This run uses the IHP SG13G2 PDK with a modified .lib file. The gates' delay, capacitance and power values were changed, so the results differ from those of the original IHP SG13G2. The other PDK files (.lef, .gds, wire RC) are unchanged.

===== config.mk =====
export PLATFORM = ihp-sg13g2
export DESIGN_NAME = keccak_digest_reader
export DESIGN_NICKNAME = d
export VERILOG_FILES = /design/src/rtl/keccak_digest_reader.sv
export SDC_FILE = /design/constraint.sdc
export NUM_CORES = 1
export LEC_CHECK = 0
export BUFFER_PORTS_ARGS = -buffer_cell sg13g2_buf_2
export CORE_AREA = 18 18 297 300
export CTS_CLUSTER_SIZE = 6
export DETAILED_ROUTE_END_ITERATION = 8
export DIE_AREA = 0 0 315 318
export GPL_ROUTABILITY_DRIVEN = 1
export LIB_FILES = /design/modified/sg13g2_stdcell_typ_1p20V_25C.lib
export MAX_ROUTING_LAYER = Metal4
export PLACE_DENSITY = 0.87
export SLEW_MARGIN = 20
export SYNTH_ARGS = -nofsm -noshare
export SYNTH_HDL_FRONTEND = slang
export SYNTH_SLANG_ARGS = --single-unit

===== constraint.sdc =====
create_clock -name clk -period 21.3 [get_ports clk]
set_clock_uncertainty 0.1 [all_clocks]
set_input_delay 2.13 -clock clk [delete_from_list [all_inputs] [get_ports clk]]
set_output_delay 2.13 -clock clk [all_outputs]
set_load 0.05 [all_outputs]

===== src/rtl/keccak_digest_reader.sv =====
// Buffers a squeezed SHA3-512 digest and serves it as 32-bit words to l.cust5 reads.
// Define KECCAK_DIGEST_READER_BSWAP_EN to byte-reverse each word as it is returned.
module keccak_digest_reader (
    input  logic         clk,
    input  logic         rst,
    input  logic [4:0]   alu_op,
    input  logic [4:0]   cust5_op,
    input  logic [5:0]   cust5_limm,
    input  logic [511:0] digest,
    input  logic         digest_valid,
    output logic [31:0]  keccak_dataout,
    output logic         dout_valid,
    output logic         digest_ready,
    output logic         all_read,
    output logic         rd_err,
    output logic         overrun
);

    typedef enum logic [1:0] {
        S_EMPTY   = 2'd0,
        S_FULL    = 2'd1,
        S_DRAINED = 2'd2
    } state_t;

    state_t         state_q, state_d;
    logic [511:0]   hold_q, hold_d;
    logic [15:0]    mask_q, mask_d;
    logic [31:0]    dataout_q, dataout_d;
    logic           dout_valid_q, dout_valid_d;
    logic           rd_err_q, rd_err_d;
    logic           overrun_q, overrun_d;

    logic           is_cust5;
    logic           store;
    logic           head;
    logic [3:0]     idx;
    logic           rd_ok;
    logic [31:0]    word_raw;
    logic [31:0]    word_sel;
    logic [15:0]    mask_set;

    // Decode the custom instruction and select the addressed word.
    always_comb begin
        is_cust5 = (alu_op == 5'b1_0010);
        store    = is_cust5 && (cust5_op == 5'b01000);
        head     = is_cust5 && (cust5_op == 5'b00100);
        idx      = cust5_limm[3:0];
        rd_ok    = store && (cust5_limm[5:4] == 2'b00) && (state_q != S_EMPTY);
        word_raw = hold_q[{idx, 5'd0} +: 32];
`ifdef KECCAK_DIGEST_READER_BSWAP_EN
        word_sel = {word_raw[7:0], word_raw[15:8], word_raw[23:16], word_raw[31:24]};
`else
        word_sel = word_raw;
`endif
        mask_set = rd_ok ? (16'h0001 << idx) : 16'h0000;
    end

    // Next-state: capture has priority over HEAD, and reads use the pre-capture data.
    always_comb begin
        state_d      = state_q;
        hold_d       = hold_q;
        mask_d       = mask_q;
        dataout_d    = dataout_q;
        dout_valid_d = 1'b0;
        rd_err_d     = 1'b0;
        overrun_d    = overrun_q;

        if (store) begin
            if (rd_ok) begin
                dataout_d    = word_sel;
                dout_valid_d = 1'b1;
            end else begin
                dataout_d = 32'h0;
                rd_err_d  = 1'b1;
            end
        end

        if (digest_valid) begin
            hold_d  = digest;
            mask_d  = 16'h0000;
            state_d = S_FULL;
            if (head) begin
                overrun_d = 1'b0;
            end else if (state_q == S_FULL) begin
                overrun_d = 1'b1;
            end
        end else if (head) begin
            state_d   = S_EMPTY;
            mask_d    = 16'h0000;
            overrun_d = 1'b0;
        end else if (rd_ok) begin
            mask_d = mask_q | mask_set;
            if ((state_q == S_FULL) && (mask_d == 16'hFFFF)) begin
                state_d = S_DRAINED;
            end
        end
    end

    // State and registered outputs; reset discards any in-flight read.
    always_ff @(posedge clk or posedge rst) begin
        if (rst) begin
            state_q      <= S_EMPTY;
            hold_q       <= '0;
            mask_q       <= '0;
            dataout_q    <= '0;
            dout_valid_q <= 1'b0;
            rd_err_q     <= 1'b0;
            overrun_q    <= 1'b0;
        end else begin
            state_q      <= state_d;
            hold_q       <= hold_d;
            mask_q       <= mask_d;
            dataout_q    <= dataout_d;
            dout_valid_q <= dout_valid_d;
            rd_err_q     <= rd_err_d;
            overrun_q    <= overrun_d;
        end
    end

    assign keccak_dataout = dataout_q;
    assign dout_valid     = dout_valid_q;
    assign rd_err         = rd_err_q;
    assign overrun        = overrun_q;
    assign digest_ready   = (state_q == S_FULL);
    assign all_read       = (state_q == S_DRAINED);

endmodule


===== ihp-sg13g2_excerpts/config.mk =====
# Excerpt of ihp-sg13g2/config.mk
# A value set with ?= is a default, which the design's own settings replace.
export DONT_USE_CELLS += \
sg13g2_lgcp_1 \
sg13g2_sighold \
sg13g2_slgcp_1 \
sg13g2_dfrbp_2
export CORE_MARGIN ?= 17.5
export PLACE_DENSITY ?= 0.65
export MIN_ROUTING_LAYER    ?= Metal2
export MAX_ROUTING_LAYER    ?= Metal5

===== ihp-sg13g2_excerpts/tech.lef =====
# Excerpt of ihp-sg13g2/lef/sg13g2_tech.lef
LAYER Metal1
  TYPE ROUTING ;
  DIRECTION HORIZONTAL ;
  PITCH 0.42 ;
  WIDTH 0.16 ;
END Metal1
LAYER Metal2
  TYPE ROUTING ;
  DIRECTION VERTICAL ;
  PITCH 0.48 ;
  WIDTH 0.20 ;
END Metal2
LAYER Metal3
  TYPE ROUTING ;
  DIRECTION HORIZONTAL ;
  PITCH 0.42 ;
  WIDTH 0.20 ;
END Metal3
LAYER Metal4
  TYPE ROUTING ;
  DIRECTION VERTICAL ;
  PITCH 0.48 ;
  WIDTH 0.20 ;
END Metal4
LAYER Metal5
  TYPE ROUTING ;
  DIRECTION HORIZONTAL ;
  PITCH 0.42 ;
  WIDTH 0.20 ;
END Metal5
# Excerpt of ihp-sg13g2/lef/sg13g2_stdcell.lef
SITE CoreSite
  CLASS CORE ;
  SIZE 0.48 BY 3.78 ;
END CoreSite

===== ihp-sg13g2_excerpts/setRC.tcl =====
# Excerpt of ihp-sg13g2/setRC.tcl
# Resistance in kohm and capacitance in pF, per um of wire. Final timing uses extracted values instead.
set_layer_rc -layer Metal2 -resistance 2.53519E-03 -capacitance 1.69121E-04
set_layer_rc -layer Metal3 -resistance 1.54329E-03 -capacitance 1.82832E-04
set_layer_rc -layer Metal4 -resistance 6.31424E-04 -capacitance 1.66454E-04
set_layer_rc -layer Metal5 -resistance 6.84051E-04 -capacitance 8.57431E-05
set_wire_rc -signal -resistance 2.07259E-03 -capacitance 1.73072E-04
set_wire_rc -clock -resistance 2.48603E-03 -capacitance 1.44812E-04

===== ihp-sg13g2_excerpts/modified/cells.lib =====
/* modified .lib: these are not the original PDK's values */
/* An excerpt, not the whole library; the values are the modified ones that the flow read. It holds,
   for a selection of cell families, the type with the most total area after synthesis of run 1.
   Some cells of the worst setup path after layout of run 1 are included. Delay tables are given for
   some arcs of that path, cut to the rows and columns near its slews and loads. Where several
   tables fit an arc's edges, the slowest sets its delay; tables that set no delay on this path are
   left out. The other tables are samples, cut to their first index points. Other cells, attributes
   and tables are omitted. */
/* /design/modified/sg13g2_stdcell_typ_1p20V_25C.lib (modified) */
library (sg13g2_stdcell_typ_1p20V_25C) {
  delay_model : table_lookup;
  capacitive_load_unit (1,pf);
  leakage_power_unit : "1pW";
  time_unit : "1ns";
  voltage_unit : "1V";
  nom_voltage : 1.2;
  power_lut_template (POWER_7x7ds1) {
    variable_1 : input_transition_time;
    variable_2 : total_output_net_capacitance;
  }
  lu_table_template (TIMING_DELAY_7x7ds1) {
    variable_1 : input_net_transition;
    variable_2 : total_output_net_capacitance;
  }
  power_lut_template (passive_POWER_7x1ds1) {
    variable_1 : input_transition_time;
  }
  cell (sg13g2_a22oi_1) {
    area : 10.8486;
    cell_leakage_power : 108.315;
    pin (Y) {
      direction : "output";
      function : "!((A1*A2)+(B1*B2))";
      timing () {
        related_pin : "A1";
        timing_sense : negative_unate;
        timing_type : combinational;
        cell_rise (TIMING_DELAY_7x7ds1) {
          index_1 ("0.0186, 0.0966");
          index_2 ("0.001, 0.0234, 0.039");
          values ( \
            "0.0313637, 0.107619, 0.15993", \
            "0.0475762, 0.126936, 0.179464" \
          );
        }
      }
    }
    pin (A1) {
      direction : "input";
      capacitance : 0.00288636;
      rise_capacitance : 0.00286493;
      fall_capacitance : 0.00290778;
    }
    pin (A2) {
      direction : "input";
      capacitance : 0.00287899;
      rise_capacitance : 0.00292677;
      fall_capacitance : 0.00283123;
    }
    pin (B1) {
      direction : "input";
      capacitance : 0.00282522;
      rise_capacitance : 0.0029528;
      fall_capacitance : 0.00269765;
    }
    pin (B2) {
      direction : "input";
      capacitance : 0.00280431;
      rise_capacitance : 0.00286327;
      fall_capacitance : 0.00274536;
    }
  }
  cell (sg13g2_and2_1) {
    area : 9.072;
    cell_leakage_power : 126.601;
    pin (X) {
      direction : "output";
      function : "(A*B)";
      timing () {
        related_pin : "A";
        timing_sense : positive_unate;
        timing_type : combinational;
        cell_rise (TIMING_DELAY_7x7ds1) {
          index_1 ("0.0186, 0.0966, 0.174");
          index_2 ("0.001, 0.0234");
          values ( \
            "0.053038, 0.108066", \
            "0.0787898, 0.134596", \
            "0.0956888, 0.152156" \
          );
        }
      }
    }
    pin (A) {
      direction : "input";
      capacitance : 0.00249171;
      rise_capacitance : 0.00249348;
      fall_capacitance : 0.00248993;
    }
    pin (B) {
      direction : "input";
      capacitance : 0.0024854;
      rise_capacitance : 0.00253771;
      fall_capacitance : 0.00243309;
    }
  }
  cell (sg13g2_buf_1) {
    area : 7.2576;
    cell_leakage_power : 72.8092;
    pin (X) {
      direction : "output";
      function : "A";
      timing () {
        related_pin : "A";
        timing_sense : positive_unate;
        timing_type : combinational;
        cell_rise (TIMING_DELAY_7x7ds1) {
          index_1 ("0.0186, 0.0966, 0.174");
          index_2 ("0.0234, 0.039, 0.0648");
          values ( \
            "0.0599638, 0.0826233, 0.120026", \
            "0.0775986, 0.100295, 0.137639", \
            "0.0888051, 0.111458, 0.148865" \
          );
        }
      }
      internal_power () {
        related_pin : "A";
        rise_power (POWER_7x7ds1) {
          index_1 ("0.0186, 0.0966");
          index_2 ("0.001, 0.0234, 0.039");
          values ( \
            "0.00331436, 0.00355216, 0.00354606", \
            "0.00315697, 0.00335188, 0.00339643" \
          );
        }
      }
    }
    pin (A) {
      direction : "input";
      capacitance : 0.00178808;
      rise_capacitance : 0.00181126;
      fall_capacitance : 0.0017649;
    }
  }
  cell (sg13g2_buf_2) {
    area : 9.072;
    pin (X) {
      direction : "output";
      function : "A";
      timing () {
        related_pin : "A";
        timing_sense : positive_unate;
        timing_type : combinational;
        cell_rise (TIMING_DELAY_7x7ds1) {
          index_1 ("0.0186, 0.0966");
          index_2 ("0.001, 0.0468, 0.078");
          values ( \
            "0.0291555, 0.065625, 0.0883828", \
            "0.0486244, 0.085656, 0.108389" \
          );
        }
      }
    }
    pin (A) {
      direction : "input";
      capacitance : 0.00206922;
      rise_capacitance : 0.00210377;
      fall_capacitance : 0.00203466;
    }
  }
  cell (sg13g2_dfrbpq_1) {
    area : 48.9888;
    cell_leakage_power : 403.308;
    pin (Q) {
      direction : "output";
      function : "IQ";
      timing () {
        related_pin : "CLK";
        timing_sense : non_unate;
        timing_type : rising_edge;
        cell_rise (TIMING_DELAY_7x7ds1) {
          index_1 ("0.0186, 0.0966");
          index_2 ("0.001, 0.0234");
          values ( \
            "0.0765929, 0.108562", \
            "0.0950027, 0.127254" \
          );
        }
      }
    }
    pin (CLK) {
      direction : "input";
      capacitance : 0.00249271;
      rise_capacitance : 0.00267242;
      fall_capacitance : 0.00228306;
      internal_power () {
        rise_power (passive_POWER_7x1ds1) {
          index_1 ("0.0186, 0.0966");
          values ( \
            "0.00773276, 0.00746235" \
          );
        }
      }
    }
    pin (D) {
      direction : "input";
      capacitance : 0.00127766;
      rise_capacitance : 0.00126858;
      fall_capacitance : 0.00128675;
    }
    pin (RESET_B) {
      direction : "input";
      capacitance : 0.00457799;
      rise_capacitance : 0.00458693;
      fall_capacitance : 0.00457054;
    }
    ff (IQ,IQN) {
      clear : "RESET_B'";
      clocked_on : "CLK";
      next_state : "D";
    }
  }
  cell (sg13g2_inv_1) {
    area : 5.4432;
    cell_leakage_power : 73.0837;
    pin (Y) {
      direction : "output";
      function : "!(A)";
      timing () {
        related_pin : "A";
        timing_sense : negative_unate;
        timing_type : combinational;
        cell_rise (TIMING_DELAY_7x7ds1) {
          index_1 ("0.0186, 0.0966, 0.174");
          index_2 ("0.001, 0.0234, 0.039");
          values ( \
            "0.0168631, 0.0696155, 0.105072", \
            "0.0326634, 0.104451, 0.14132", \
            "0.0405566, 0.132045, 0.173214" \
          );
        }
      }
    }
    pin (A) {
      direction : "input";
      capacitance : 0.00255203;
      rise_capacitance : 0.00259809;
      fall_capacitance : 0.00250598;
    }
  }
  cell (sg13g2_mux2_1) {
    area : 18.144;
    cell_leakage_power : 206.925;
    pin (X) {
      direction : "output";
      function : "(!S*A0)+(S*A1)";
      timing () {
        related_pin : "S";
        timing_sense : negative_unate;
        timing_type : combinational;
        when : "(A0 * !A1)";
        cell_fall (TIMING_DELAY_7x7ds1) {
          index_1 ("0.0186, 0.0966, 0.174");
          index_2 ("0.001, 0.0234");
          values ( \
            "0.0693035, 0.102342", \
            "0.085996, 0.118998", \
            "0.096633, 0.129577" \
          );
        }
      }
      internal_power () {
        related_pin : "S";
        rise_power (POWER_7x7ds1) {
          index_1 ("0.0186, 0.0966, 0.174");
          index_2 ("0.001, 0.0234, 0.039");
          values ( \
            "0.0058999, 0.00614729, 0.00616517", \
            "0.00584053, 0.00607537, 0.00611333", \
            "0.00582025, 0.00600907, 0.00604911" \
          );
        }
      }
    }
    pin (A0) {
      direction : "input";
      capacitance : 0.00194638;
      rise_capacitance : 0.00197611;
      fall_capacitance : 0.00191666;
    }
    pin (A1) {
      direction : "input";
      capacitance : 0.00201923;
      rise_capacitance : 0.00204883;
      fall_capacitance : 0.00198962;
    }
    pin (S) {
      direction : "input";
      capacitance : 0.00353522;
      rise_capacitance : 0.00356761;
      fall_capacitance : 0.00350282;
    }
  }
  cell (sg13g2_nand4_1) {
    area : 10.8864;
    cell_leakage_power : 100.729;
    pin (Y) {
      direction : "output";
      function : "!(A*B*C*D)";
      timing () {
        related_pin : "A";
        timing_sense : negative_unate;
        timing_type : combinational;
        cell_rise (TIMING_DELAY_7x7ds1) {
          index_1 ("0.0186, 0.0966");
          index_2 ("0.001, 0.0234, 0.039");
          values ( \
            "0.0179879, 0.0598966, 0.0884327", \
            "0.0346667, 0.0884387, 0.117836" \
          );
        }
      }
    }
    pin (A) {
      direction : "input";
      capacitance : 0.00203843;
      rise_capacitance : 0.00206075;
      fall_capacitance : 0.0020161;
    }
    pin (B) {
      direction : "input";
      capacitance : 0.00213734;
      rise_capacitance : 0.00220596;
      fall_capacitance : 0.00206872;
    }
    pin (C) {
      direction : "input";
      capacitance : 0.00215064;
      rise_capacitance : 0.00222828;
      fall_capacitance : 0.002073;
    }
    pin (D) {
      direction : "input";
      capacitance : 0.00212953;
      rise_capacitance : 0.0022161;
      fall_capacitance : 0.00204297;
    }
  }
  cell (sg13g2_nor2_1) {
    area : 7.2576;
    cell_leakage_power : 94.5328;
    pin (Y) {
      direction : "output";
      function : "!(A+B)";
      timing () {
        related_pin : "A";
        timing_sense : negative_unate;
        timing_type : combinational;
        cell_rise (TIMING_DELAY_7x7ds1) {
          index_1 ("0.0186, 0.0966");
          index_2 ("0.001, 0.0234");
          values ( \
            "0.0281051, 0.115854", \
            "0.0439591, 0.136707" \
          );
        }
      }
    }
    pin (A) {
      direction : "input";
      capacitance : 0.00252376;
      rise_capacitance : 0.00250011;
      fall_capacitance : 0.00254742;
    }
    pin (B) {
      direction : "input";
      capacitance : 0.00242282;
      rise_capacitance : 0.002484;
      fall_capacitance : 0.00236163;
    }
  }
  cell (sg13g2_o21ai_1) {
    area : 9.072;
    cell_leakage_power : 110.177;
    pin (Y) {
      direction : "output";
      function : "!((A1+A2)*B1)";
      timing () {
        related_pin : "A1";
        timing_sense : negative_unate;
        timing_type : combinational;
        cell_rise (TIMING_DELAY_7x7ds1) {
          index_1 ("0.0186, 0.0966, 0.174");
          index_2 ("0.001, 0.0234, 0.039");
          values ( \
            "0.0601573, 0.201264, 0.297886", \
            "0.0858135, 0.230429, 0.327305", \
            "0.102496, 0.255389, 0.352619" \
          );
        }
      }
    }
    pin (A1) {
      direction : "input";
      capacitance : 0.00256238;
      rise_capacitance : 0.00263278;
      fall_capacitance : 0.00249198;
    }
    pin (A2) {
      direction : "input";
      capacitance : 0.00253886;
      rise_capacitance : 0.00268093;
      fall_capacitance : 0.00239678;
    }
    pin (B1) {
      direction : "input";
      capacitance : 0.00243932;
      rise_capacitance : 0.00250771;
      fall_capacitance : 0.00237093;
    }
  }
  cell (sg13g2_or4_1) {
    area : 14.5152;
    cell_leakage_power : 85.6352;
    pin (X) {
      direction : "output";
      function : "(A+B+C+D)";
      timing () {
        related_pin : "A";
        timing_sense : positive_unate;
        timing_type : combinational;
        cell_rise (TIMING_DELAY_7x7ds1) {
          index_1 ("0.0186, 0.0966");
          index_2 ("0.001, 0.0234, 0.039");
          values ( \
            "0.0547155, 0.111125, 0.146915", \
            "0.0896103, 0.145896, 0.181698" \
          );
        }
      }
    }
    pin (A) {
      direction : "input";
      capacitance : 0.00235494;
      rise_capacitance : 0.00236693;
      fall_capacitance : 0.00234296;
    }
    pin (B) {
      direction : "input";
      capacitance : 0.00227241;
      rise_capacitance : 0.00230435;
      fall_capacitance : 0.00224047;
    }
    pin (C) {
      direction : "input";
      capacitance : 0.00224259;
      rise_capacitance : 0.00228899;
      fall_capacitance : 0.00219621;
    }
    pin (D) {
      direction : "input";
      capacitance : 0.00216788;
      rise_capacitance : 0.00226278;
      fall_capacitance : 0.00207299;
    }
  }
}

The following results are with the modified .lib, not the original.
**Word-level counts from Yosys, hierarchy flattened**

Cells that the tools add are included.

- Word-level logic and storage cells: 46
- Input bits: 531
- Bits in registers: 565

- Equal/unequal tests: 6
- Reductions and logical operators: 13
- Muxes and demuxes: 17
- Bitwise operators: 1
- Shifts and indexed selects: 2

Operators by type and width:

| kind | count |
|---|---|
| 512-bit by 10-bit indexed part select with 32-bit output | 1 |
| 16-bit 2-to-1 mux | 4 |
| 32-bit 2-to-1 mux | 1 |
| 16-bit equality test, second input constant | 1 |
| 16-bit bitwise OR | 1 |
| 1-bit by 4-bit left shift with 16-bit output, first input constant | 1 |
| 1-bit 2-to-1 mux | 8 |
| 2-bit 2-to-1 mux | 4 |
| 2-bit nonzero test | 3 |
| 3-bit nonzero test | 2 |
| 5-bit by 3-bit equality test with 1-bit output, second input constant | 1 |
| 5-bit by 4-bit equality test with 1-bit output, second input constant | 1 |
| 5-bit equality test, second input constant | 1 |
| 1-bit logical AND | 5 |
| 2-bit AND reduction | 2 |
| 2-bit by 1-bit equality test with 1-bit output, second input constant | 1 |
| 2-bit equality test, second input constant | 1 |
| 2-bit logical NOT | 1 |

**Depth between registers and ports, before layout**

Gate-level depths: netlist of run 1.

- Depth after elaboration: 12
- Mapped depth: 10
- Gate-level depth less buffers: 6

**Worst setup path before layout of run 1**

OpenSTA, ideal clock, no wires.

- Path kind: in2reg
- From: input port cust5_op[1]
- To: register state_q[0]
- Data arrival time: 2.780 ns
- Stages on the path: 8
- Slack: 18.362 ns
- Required time: 21.142 ns
- Cell sequence: or4_1 > nor3_2 > buf_8 > and3_1 > buf_2 > and4_1 > and4_1 > a22oi_1

- Word-level cells in the longest chain between the ends: 10
- Elaborated cells on any way between the ends: 15
- Classes of those cells: eq/ne (3); mux (3); bitwise (1); reduce/logical (8)

RTL lines:

| what | line | text |
|---|---|---|
| start: declaration | 7 | `input logic [4:0] cust5_op,` |
| 5-bit by 4-bit equality test with 1-bit output | 45 | `store = is_cust5 && (cust5_op == 5'b01000);` |
| 1-bit logical AND | 45 |  |
| 1-bit logical AND (2 in a row) | 48 | `rd_ok = store && (cust5_limm[5:4] == 2'b00) && (state_q != S_EMPTY);` |
| 16-bit 2-to-1 mux | 55 | `mask_set = rd_ok ? (16'h0001 << idx) : 16'h0000;` |
| 16-bit bitwise OR | 92 | `mask_d = mask_q \| mask_set;` |
| 16-bit equality test | 93 | `if ((state_q == S_FULL) && (mask_d == 16'hFFFF)) begin` |
| 1-bit logical AND | 93 |  |
| 3-bit nonzero test (no source line) | - |  |
| 2-bit AND reduction (no source line) | - |  |
| end signal: assignment | 110 | `state_q <= state_d;` |
| end: declaration | 25 | `state_t state_q, state_d;` |

Parallel ways exist; a longest one is shown, timed or not.
A chain may end at the register's enable or synchronous reset.

**Final worst setup path of run 1**

- From: input port digest_valid
- To: register hold_q[364]

RTL lines:

| what | line | text |
|---|---|---|
| start: declaration | 10 | `input logic digest_valid,` |
| end signal: assignment | 111 | `hold_q <= hold_d;` |
| end: declaration | 26 | `logic [511:0] hold_q, hold_d;` |

No word-level cell between the ends.

**The excerpt's cells in the synthesized netlist of run 1**

Instances and area:

| cell | count | area of all instances (um2) |
|---|---|---|
| dfrbpq_1 | 565 | 27678.7 |
| mux2_1 | 512 | 9289.7 |
| buf_1 | 111 | 805.6 |
| a22oi_1 | 37 | 401.4 |
| inv_1 | 41 | 223.2 |
| nor2_1 | 17 | 123.4 |
| and2_1 | 12 | 108.9 |
| buf_2 | 11 | 99.8 |
| nand4_1 | 9 | 98.0 |
| o21ai_1 | 2 | 18.1 |
| or4_1 | 1 | 14.5 |
| types not in the excerpt (15) | 217 | 6693.3 |
| all cells | 1535 | 45554.6 |

**Cell delays on the worst setup path of the routed design of run 1**

Loads are pin plus wire capacitance. Wire resistance can move a delay away from a plain table lookup.

- Path kind: in2reg
- Input arrival: 2.1300 ns

Arc by arc:

| cell | arc | transitions | wire delay to the input (ns) | input slew (ns) | load capacitance (pF) | arc delay (ns) |
|---|---|---|---|---|---|---|
| buf_2 | A to X | rise to rise | 0.0000 | 0.0001 | 0.0148 | 0.0354 |
| buf_1 | A to X | rise to rise | 0.0001 | 0.0207 | 0.0471 | 0.0942 |
| buf_1 | A to X | rise to rise | 0.0013 | 0.1022 | 0.0415 | 0.1042 |
| buf_1 | A to X | rise to rise | 0.0010 | 0.0906 | 0.0338 | 0.0910 |
| buf_1 | A to X | rise to rise | 0.0008 | 0.0748 | 0.0384 | 0.0941 |
| buf_1 | A to X | rise to rise | 0.0008 | 0.0842 | 0.0346 | 0.0909 |
| buf_1 | A to X | rise to rise | 0.0005 | 0.0764 | 0.0384 | 0.0944 |
| buf_1 | A to X | rise to rise | 0.0010 | 0.0843 | 0.0385 | 0.0963 |
| buf_1 | A to X | rise to rise | 0.0010 | 0.0844 | 0.0322 | 0.0875 |
| buf_1 | A to X | rise to rise | 0.0003 | 0.0713 | 0.0295 | 0.0804 |
| mux2_1 | S to X | rise to fall | 0.0003 | 0.0656 | 0.0087 | 0.0907 |

- Data arrival time: 3.0964 ns
- Required time: 21.2818 ns
- Slack: 18.1854 ns

The following results are with the modified .lib, not the original.
==> results of run 1 <==
==> state kept, by name, indices dropped and copies added, names as in the netlist <==
name	flops
hold_q	512
keccak_dataout	32
mask_q	16
state_q	2
dout_valid	1
overrun	1
rd_err	1
==> per-layer routing <==
metal	global-route usage	vias up	routed length, um
Metal1	-	8013	-
Metal2	0.3306	8328	55780
Metal4	0.006723	0	3391
Metal3	0.2126	382	47470
Metal5	-	-	0
==> cells in the final DEF (no fill, tap or decap), drive strengths merged <==
cell and instances:
buf 923, dfrbpq 565, mux2 512, mux4 160, inv 43, a22oi 37
a21oi 19, nor2 17, and2 12, nand4 9, nor2b 8, nand2 6
and3 4, a21o 4, nand3 4, nand2b 3, and4 3, o21ai 2
nor3 2, or4 1, nor4 1, a221oi 1
==> logic make-up (layout without fill, tap and decap cells) <==
family,after synthesis,in the layout,share of synthesized area
AO/OA/AOI/OAI,63,63,0.01443
buffers and inverters,165,966,0.02561
flip-flops,565,565,0.6076
multiplexers,672,672,0.3378
AND/OR/NAND/NOR,70,70,0.01462
==> per-stage QoR <==
step	total power [mW]	worst slack, ps	std cells	area [um^2]	hold WS [ps]
2_1_floorplan	1.212	12540	1535	45560	27.24
4_1_cts	2.014	18230	2336	56660	36.46
3_5_place_dp	1.257	18060	2221	51520	35.00
3_3_place_gp	1.250	18090	2221	51520	30.94
6_report	2.019	18190	2336	56660	37.32
5_1_grt	2.075	18140	2336	56660	45.71
==> final timing paths <==
kind | start | end | cells past startpoint
min in group asynchronous | rst | hold_q[176]$_DFFE_PP0P_ | 2
max in group asynchronous | rst | hold_q[253]$_DFFE_PP0P_ | 10
max reg2reg | state_q[1]$_DFFE_PP0P_ | keccak_dataout[20]$_DFFE_PP0P_ | 7
min | mask_q[5]$_DFFE_PP0P_ | mask_q[5]$_DFFE_PP0P_ | 2
max | digest_valid | hold_q[364]$_DFFE_PP0P_ | 11
min reg2reg | mask_q[5]$_DFFE_PP0P_ | mask_q[5]$_DFFE_PP0P_ | 2
==> cell type report <==
| cell class | count | area (um^2) |
|---|---|---|
| clock buffer | 113 | 5126 |
| clock inverter | 2 | 16.33 |
| fill | 2695 | 21210 |
| inverter | 41 | 223.2 |
| multi-input combinational | 805 | 16710 |
| sequential | 565 | 27680 |
| timing repair buffer | 810 | 6907 |
==> power groups by stage <==
stage	clock [mW]	sequential [mW]	combinational, mW
after floorplan	0	1.11	0.0983
after global routing	0.792	1.11	0.174
after global placement	0	1.10	0.150
after detailed placement	0	1.10	0.155
final	0.755	1.10	0.161
after CTS	0.752	1.10	0.160
==> worst register-to-register path: stages (launching register included) <==
cell	delay, ps
dfrbpq_1	100
nor2_1	20
nor3_1	180
and2_1	180
buf_1	130
buf_1	150
a22oi_1	70
inv_1	30
==> flow_summary.toml, run 1 <==
[worst_setup_path]
end_kind = "flop"
crit_path_top_delay_cell = "buf_1"
cp_max_fo = 8
worst-setup-path-type = "input port to flop"
cp_top_family = "buffers and inverters"
crit_path_cell_trace = "buf_2 > buf_1 > buf_1 > buf_1 > buf_1 > buf_1 > buf_1 > buf_1 > buf_1 > buf_1 > mux2_1"
start_kind = "input port"
arrival_ps = 3100
crit_path_frequent_cell = "buf_1"
cpPeakStageDelay_ps = 100
worst-path-buf-inv = 10
worst_ep_required_time_ps = 21280
rrSetupSlack_ps = 20280

[power_and_ir_drop]
p_per_area_mw_per_mm2 = 35.64
p_leak_nw = 1776
pwr-share-seq = 0.546
p_switching_uw = 416.6
clockPowerShare = 0.374
pwr-share-comb = 0.080
intPower_mw = 1.601
swShare = 0.2063
irDropWorstVdd_uv = 595.7

[timing]
hold_viol_final = 0
fin_tns_setup_ps = 0
fmax_ghz = 0.3211
drv_slew = 0
worst_pin_slew_ps = 231.0
setup_viol = 0
drv_fanout = 1
rsz0062_at_grt = "no"
post-route-period-util = 0.1462
finalCriticalPeriod_ps = 3115
slew_headroom = 0.9079

[synthesis]
yosysMostFrequentCell = "dfrbpq_1"
synth_cell_type_count = 26
yosys_warnings = 1
ys.flop_type = "dfrbpq_1"
netlist_area_mm2 = 0.04556
synthTopCellsByCount = "565 x dfrbpq_1, 512 x mux2_1, 160 x mux4_1"
synthCells = 1535
synth-seq-cells = 565
synth_seq_area_share = 0.6076
synth_top_area_cell = "dfrbpq_1"
synth_nets = 2066
synth.top_cell.area_share = 0.6076
netlist_top_cells_area = "dfrbpq_1 61%, mux2_1 20%, mux4_1 13%"
avgSynthCellArea_um2 = 29.68

[final_layout]
n_antenna_cell = 0
drive_above_1_share = 0.2924
nets = 2866
post-route-util = 0.7276
area_growth_syn_to_layout_pct = 24.38

[drt]
wire_per_inst_um = 45.65
vias = 16720
dr.pass1.iters = 5
viasPerCell = 7.159
drc = 0
totalWireLength_um = 106600
drt_iter0_drc = 1061
drt.antenna.violating_nets = 0

[global_route]
grt_max_degree = 17
grt_pass1_wl_um = 154400
grt_pass1_vias = 18420
antenna_found_initial = 0
grt_overflow = 0
track_usage = 0.1855

[place]
globalplace.congestion = 0.7933
port-buffer-count = 567
hpwlAfterDp_um = 81420

[status]
status = "finished with violations"
violations = "max-fanout violations"

[cts]
cts_tree = "done"
post_cts_resized = 0
ctsRootBufferMaster = "buf_16"
htree_levels = 4
cts_setup_buffers = 0
cts_sinks = 565
cts.path.max_buffers = 3
cts_buffers = 112
cts_hold_buf = 0
clk_latency_ps = 140
clkTransAtPathRegs_ps = 10

[floorplanning]
row_count = 74
die_x_um = 315
start_util = 0.5850
tap_cells = 0
die_h_um = 318
io_pins = 568
core_mm2 = 0.07787
dieArea_mm2 = 0.1002

[run]
cap_violations = 0

[worst_hold_path]
min_path_type = "flop to flop"
No activity file was read; power rests on OpenSTA's default activity.
==> run 2: changes to the inputs <==
--- a/config.mk
+++ b/config.mk
@@ -5,15 +5,16 @@
 export SDC_FILE = /design/constraint.sdc
 export NUM_CORES = 1
 export LEC_CHECK = 0
+export ABC_AREA = 1
 export BUFFER_PORTS_ARGS = -buffer_cell sg13g2_buf_2
-export CORE_AREA = 18 18 297 300
+export CORE_AREA = 18 18 326 329
 export CTS_CLUSTER_SIZE = 6
 export DETAILED_ROUTE_END_ITERATION = 8
-export DIE_AREA = 0 0 315 318
+export DIE_AREA = 0 0 344 347
 export GPL_ROUTABILITY_DRIVEN = 1
 export LIB_FILES = /design/modified/sg13g2_stdcell_typ_1p20V_25C.lib
 export MAX_ROUTING_LAYER = Metal4
-export PLACE_DENSITY = 0.87
+export PLACE_DENSITY = 0.78
 export SLEW_MARGIN = 20
 export SYNTH_ARGS = -nofsm -noshare
 export SYNTH_HDL_FRONTEND = slang
==> constraint.sdc (replaced) <==
create_clock -name clk -period 2.8 [get_ports clk]
set_clock_uncertainty 0.1 [all_clocks]
set_input_delay 0.28 -clock clk [delete_from_list [all_inputs] [get_ports clk]]
set_output_delay 0.28 -clock clk [all_outputs]
set_load 0.05 [all_outputs]
The following results are with the modified .lib, not the original.
==> run 2 against run 1 <==
  * The flow still finishes with violations (max-fanout violations)
  * First-iteration DRC count is 110% higher
  * Non-clock buffer count grew 294
  * Hold slack worse by 1.6 ps
  * Core utilization fell by 8.4 points
  * Via count up 41%
  * Flip-flop and latch count unchanged
  * Power rose to 7.7 times the previous value
  * Wire length is 34% higher
  * Sequential power rose to 7.5 times the previous value
  * Global-route usage is 0.33 points higher
  * Register-to-register slack lost 18000 ps
  * Cell count up 56%
==> flow_summary.toml, run 2 <==
[status]
status = "finished with violations"
violations = "max-fanout violations"

[synthesis]
synthCells = 2595
avgSynthCellArea_um2 = 18.13
synth-seq-cells = 565
ys.flop_type = "dfrbpq_1"
synth_top_area_cell = "dfrbpq_1"
yosys_warnings = 1
netlist_area_mm2 = 0.04704
synth_nets = 3126
synth_cell_type_count = 31
netlist_top_cells_area = "dfrbpq_1 59%, mux2_1 10%, nor2_1 7.4%"
synth_seq_area_share = 0.5885
synth.top_cell.area_share = 0.5885
synthTopCellsByCount = "565 x dfrbpq_1, 480 x nor2_1, 328 x a21oi_1"
yosysMostFrequentCell = "dfrbpq_1"

[final_layout]
final_common_cell = "buf_2"
drive_above_1_share = 0.1955
largest_reg_flops = 512
regMostFlops = "hold_q"
area_growth_syn_to_layout_pct = 30.42
nets = 4161
post-route-util = 0.6433
layout_common_cells = "567 x buf_2, 565 x dfrbpq_1, 480 x nor2_1, 347 x buf_1, 328 x a21oi_1"
fillCellCount = 4343
stdcell_area_mm2 = 0.06135

[worst_hold_path]
min_path_type = "flop to flop"

[drt]
dr.pass1.iters = 5
vias = 23600
drt.antenna.violating_nets = 0
drt_iter0_drc = 2183
viasPerCell = 6.491
totalWireLength_um = 143300
wire_per_inst_um = 39.43
drc = 0

[timing]
slew_headroom = 0.8722
hold_viol_final = 0
drv_fanout = 1
setup_viol = 0
fin_ws_ps = 1415
finalCriticalPeriod_ps = 1385
fmax_ghz = 0.7222
post-route-period-util = 0.4945
rsz0062_at_grt = "no"
drv_slew = 0
worst_pin_slew_ps = 320.4
fin_tns_setup_ps = 0

[worst_setup_path]
arrival_ps = 1370
cp_top_family = "buffers and inverters"
cp_max_fo = 8
end_kind = "flop"
crit_path_top_delay_cell = "nor2_1"
crit_path_cell_trace = "buf_2 > inv_1 > nor2_1 > buf_1 > buf_1 > buf_1 > buf_1 > buf_1 > a21oi_1 > nand3_1 > nand3_1 > o21ai_1 > nand2_1 > nand2_1"
worst-setup-path-type = "input port to flop"
worst_ep_required_time_ps = 2790
worst-path-buf-inv = 7
start_kind = "input port"
cpPeakStageDelay_ps = 210
crit_path_frequent_cell = "buf_1"

[global_route]
grt_pass1_vias = 22780
antenna_found_initial = 4
grt_pass1_wl_um = 183200
grt_max_degree = 17
grt_overflow = 0
track_usage = 0.1888

[cts]
ctsRootBufferMaster = "buf_16"
cts_tree = "done"
clkTransAtPathRegs_ps = 10
cts_setup_buffers = 0
cts_buffers = 112
cts_sinks = 565
clk_latency_ps = 180
htree_levels = 4
cts.path.max_buffers = 3

[floorplanning]
core_mm2 = 0.09537
die_h_um = 347
row_count = 82
die_x_um = 344
io_pins = 568
start_util = 0.4932
dieArea_mm2 = 0.1194
tap_cells = 0

[power_and_ir_drop]
p_leak_nw = 2563
irDropWorstVdd_uv = 6330
p_per_area_mw_per_mm2 = 254.0

[place]
globalplace.congestion = 0.7642
port-buffer-count = 567
hpwlAfterDp_um = 105700
dpl_cell_area_mm2 = 0.05308
pre_cts_ws_ps = 1326

[run]
cap_violations = 0
## run 2: cell count changes in the layout (fill, tap and decap cells not counted), sizes merged, moves of 29 or more
| cell | delta |
|---|---|
| nand3 | +106 |
| a21oi | +312 |
| inv | +225 |
| mux4 | -160 |
| a22oi | +61 |
| buf | +104 |
| nor4 | +44 |
| mux2 | -240 |
| nand2b | +29 |
| nor2 | +468 |
| nand2 | +92 |
| dlygate4sd3 | +190 |
## run 2: per-stage QoR
stage                     instances  total power [mW]  hold slack [ps]
after global routing           3635             16.05           -2.790
after detailed placement       3326             9.536            33.76
final                          3635             15.58            35.70
after CTS                      3441             15.30            35.40
after floorplan                2595             8.915            26.88
after global placement         3326             9.503            31.04
## run 2: final timing paths
| check | cells past startpoint | from | end | slack (ps) |
|---|---|---|---|---|
| worst max register to register | 11 | state_q[1]$_DFFE_PP0P_ | state_q[0]$_DFFE_PP0P_ | 1830 |
| min in group asynchronous | 2 | rst | hold_q[332]$_DFFE_PP0P_ | 170 |
| worst min register to register | 2 | mask_q[0]$_DFFE_PP0P_ | mask_q[0]$_DFFE_PP0P_ | 40 |
| max in group asynchronous | 9 | rst | hold_q[176]$_DFFE_PP0P_ | 1680 |
| worst max-delay path | 14 | cust5_limm[1] | keccak_dataout[6]$_DFFE_PP0P_ | 1420 |
| worst min-delay path | 2 | mask_q[0]$_DFFE_PP0P_ | mask_q[0]$_DFFE_PP0P_ | 40 |
## run 2: routing by layer
metal   track usage  vias to the layer above  wire length [um]
Metal3       0.2339                     1177             63570
Metal1            -                    11190                 -
Metal4     0.006701                        0             10310
Metal2       0.3153                    11230             69460
Metal5            -                        -                 0
## run 2: area by class of cell
type | count | area (um^2) | share of cell area
flip-flops and latches | 565 | 27680 | 0.4512
inverters | 266 | 1470 | 0.02396
diodes | 4 | 21.77 | 0.0003549
repair buffers | 1104 | 10760 | 0.1755
clock inverters | 2 | 16.33 | 0.0002662
clock buffers | 113 | 5126 | 0.08355
multi-input cells | 1581 | 16270 | 0.2652
## run 2: report_power, final
group	total (mW)	internal, mW	switching [mW]
sequential	8.28	8.04	0.233
clock	5.85	3.41	2.44
combinational	1.46	0.563	0.896
## run 2: what timing repair did
action / CTS / global route
resized for setup: 0 / 0
hold endpoints to repair: 0 / 190
hold buffers: 0 / 190
## run 2: logic make-up after synthesis
kind of cell,synth area share
simple gates,0.1427
flops,0.5885
compound gates,0.09829
buf+inv,0.06566
mux,0.1049
## run 2: tightest hold or removal path, delay by kind of cell, from the launching register on
family | cells | cell delay, ps
AO/OA/AOI/OAI | 1 | 20
AND/OR/NAND/NOR | 1 | 20
flip-flops | 1 | 80
==> run 3: changes to the inputs <==
--- a/config.mk
+++ b/config.mk
@@ -7,14 +7,14 @@
 export LEC_CHECK = 0
 export ABC_AREA = 1
 export BUFFER_PORTS_ARGS = -buffer_cell sg13g2_buf_2
-export CORE_AREA = 18 18 326 329
+export CORE_AREA = 18 18 312 315
 export CTS_CLUSTER_SIZE = 6
 export DETAILED_ROUTE_END_ITERATION = 8
-export DIE_AREA = 0 0 344 347
+export DIE_AREA = 0 0 330 333
 export GPL_ROUTABILITY_DRIVEN = 1
 export LIB_FILES = /design/modified/sg13g2_stdcell_typ_1p20V_25C.lib
 export MAX_ROUTING_LAYER = Metal4
-export PLACE_DENSITY = 0.78
+export PLACE_DENSITY = 0.81
 export SLEW_MARGIN = 20
 export SYNTH_ARGS = -nofsm -noshare
 export SYNTH_HDL_FRONTEND = slang
==> constraint.sdc (replaced) <==
create_clock -name clk -period 1.5 [get_ports clk]
set_clock_uncertainty 0.1 [all_clocks]
set_input_delay 0.15 -clock clk [delete_from_list [all_inputs] [get_ports clk]]
set_output_delay 0.15 -clock clk [all_outputs]
set_load 0.05 [all_outputs]
The following results are with the modified .lib, not the original.
==> run 3 against run 2 <==
  * The flow still finishes with violations (max-fanout violations)
  * Clock power grew 93%
  * Flip-flop and latch count stayed put
  * Setup slack lost 1100 ps
  * Register-to-register slack lost 1300 ps
  * Core utilization rose by 13 points
  * Critical path depth decreased by 2
  * Die area is 7.9% lower
  * Combinational power is 130% higher
  * Critical path type unchanged
==> flow_summary.toml, run 3 (same netlist as run 2, synthesis figures left out) <==
[status]
status = "finished with violations"
violations = "max-fanout violations"

[drt]
dr.pass1.iters = 5
wire_per_inst_um = 43.82
vias = 27920
viasPerCell = 7.027
drt_iter0_drc = 3308
drt.antenna.violating_nets = 0
wl_metal3_um = 68700
route.metal4.wl_um = 26620
drc = 0
wl_metal2_um = 78760
totalWireLength_um = 174100

[cts]
clk_latency_ps = 150
cts_buffers = 112
htree_levels = 4
cts.path.max_buffers = 3
post_cts_resized = 0
cts_tree = "done"
ctsRootBufferMaster = "buf_16"
cts_setup_buffers = 0
cts_sinks = 565
clkTransAtPathRegs_ps = 10

[run]
cap_violations = 0

[worst_setup_path]
crit_path_top_delay_cell = "nor2_1"
crit_path_cell_trace = "buf_2 > inv_1 > nor2_1 > buf_1 > buf_1 > buf_1 > buf_1 > a22oi_1 > nand3_1 > nand3_1 > a21oi_1 > a21o_1"
cpPeakStageDelay_ps = 200
cp_max_fo = 8
worst-path-buf-inv = 6
arrival_ps = 1140
end_kind = "flop"
start_kind = "input port"
cp_top_family = "buffers and inverters"
worst-setup-path-type = "input port to flop"
crit_path_frequent_cell = "buf_1"
worst_ep_required_time_ps = 1490

[timing]
fin_ws_ps = 349.2
fin_tns_setup_ps = 0
finalCriticalPeriod_ps = 1151
fmax_ghz = 0.8690
rsz0062_at_grt = "no"
hold_viol_final = 0
post-route-period-util = 0.7672
drv_fanout = 1
slew_headroom = 0.8689
worst_pin_slew_ps = 328.6
setup_viol = 0
drv_slew = 0

[global_route]
grt_pass1_vias = 27060
grt_pass1_wl_um = 243000
grt_overflow = 0
antenna_found_initial = 0
track_usage = 0.2761
grt_max_degree = 17

[floorplanning]
row_count = 78
die_h_um = 333
tap_cells = 0
core_mm2 = 0.08661
die_x_um = 330
dieArea_mm2 = 0.1099
start_util = 0.5431
io_pins = 568

[power_and_ir_drop]
pwr-share-comb = 0.110
intPower_mw = 22.71
p_per_area_mw_per_mm2 = 451.4
clockPowerShare = 0.375
pwr-share-seq = 0.515
p_switching_mw = 7.433
irDropWorstVdd_uv = 10260
swShare = 0.2466
p_leak_nw = 1788
p_total_mw = 30.14

[place]
pre_cts_ws_ps = 200.5
dpl_cell_area_mm2 = 0.05324
globalplace.congestion = 0.7802
hpwlAfterDp_um = 106300
port-buffer-count = 567

[final_layout]
largest_reg_flops = 512
n_antenna_cell = 0
regMostFlops = "hold_q"
post-route-util = 0.7710
fillCellCount = 2924
final_common_cell = "buf_2"
area_growth_syn_to_layout_pct = 41.96
stdcell_area_mm2 = 0.06678
nets = 4503
drive_above_1_share = 0.1815
layout_common_cells = "578 x buf_2, 565 x dfrbpq_1, 514 x dlygate4sd3_1, 480 x nor2_1, 354 x buf_1"

[worst_hold_path]
min_path_type = "flop to flop"
==> run 3: repair_timing <==
action,CTS,global route
hold buffers,514,0
setup endpoints to repair,0,0
endpoints found under the hold margin,513,0
==> run 3: metal layers <==
metal   track usage  vias up  share of wire
Metal5            -        -              0
Metal4      0.06730        0           0.15
Metal3       0.2758     2519           0.39
Metal2       0.4852    13500           0.45
Metal1            -    11900              -
==> run 3: stage by stage <==
step | hold WS (ps) | std cells
after floorplan | 26.88 | 2595
after global placement | 30.21 | 3344
after detailed placement | 34.78 | 3344
after CTS | 35.74 | 3973
after global routing | 44.12 | 3973
final | 38.07 | 3973
==> run 3: path summary, 6_finish.rpt <==
path	startpoint	to	slack [ps]	cells past startpoint
max in group asynchronous	rst	hold_q[441]$_DFFE_PP0P_	720	7
worst min-delay path	mask_q[0]$_DFFE_PP0P_	mask_q[0]$_DFFE_PP0P_	40	2
worst max-delay path	cust5_limm[1]	keccak_dataout[13]$_DFFE_PP0P_	350	12
worst max register to register	state_q[0]$_DFFE_PP0P_	state_q[0]$_DFFE_PP0P_	540	11
min in group asynchronous	rst	hold_q[135]$_DFFE_PP0P_	100	3
worst min register to register	mask_q[0]$_DFFE_PP0P_	mask_q[0]$_DFFE_PP0P_	40	2
==> run 3: power groups by stage <==
| stage | clock network (mW) | registers, mW | logic [mW] |
|---|---|---|---|
| finish | 11.3 | 15.5 | 3.33 |
| global route | 11.7 | 15.6 | 3.55 |
| global placement | 0 | 15.4 | 2.31 |
| floorplan | 0 | 15.3 | 1.33 |
| CTS | 10.8 | 15.4 | 2.99 |
| detailed placement | 0 | 15.4 | 2.41 |
==> run 3: layout make-up <==
class                   instances  area [um^2]  share of cell area
clock inverters                 2        16.33           0.0002445
clock buffers                 113         5126             0.07676
flip-flops and latches        565        27680              0.4145
repair buffers               1446        16210              0.2427
multi-input cells            1581        16270              0.2437
inverters                     266         1477             0.02212
==> run 3: worst min-delay path, stage by stage, from the launching register on <==
cell and delay, ps:
dfrbpq_1 80, a21oi_2 20, nor2_1 20
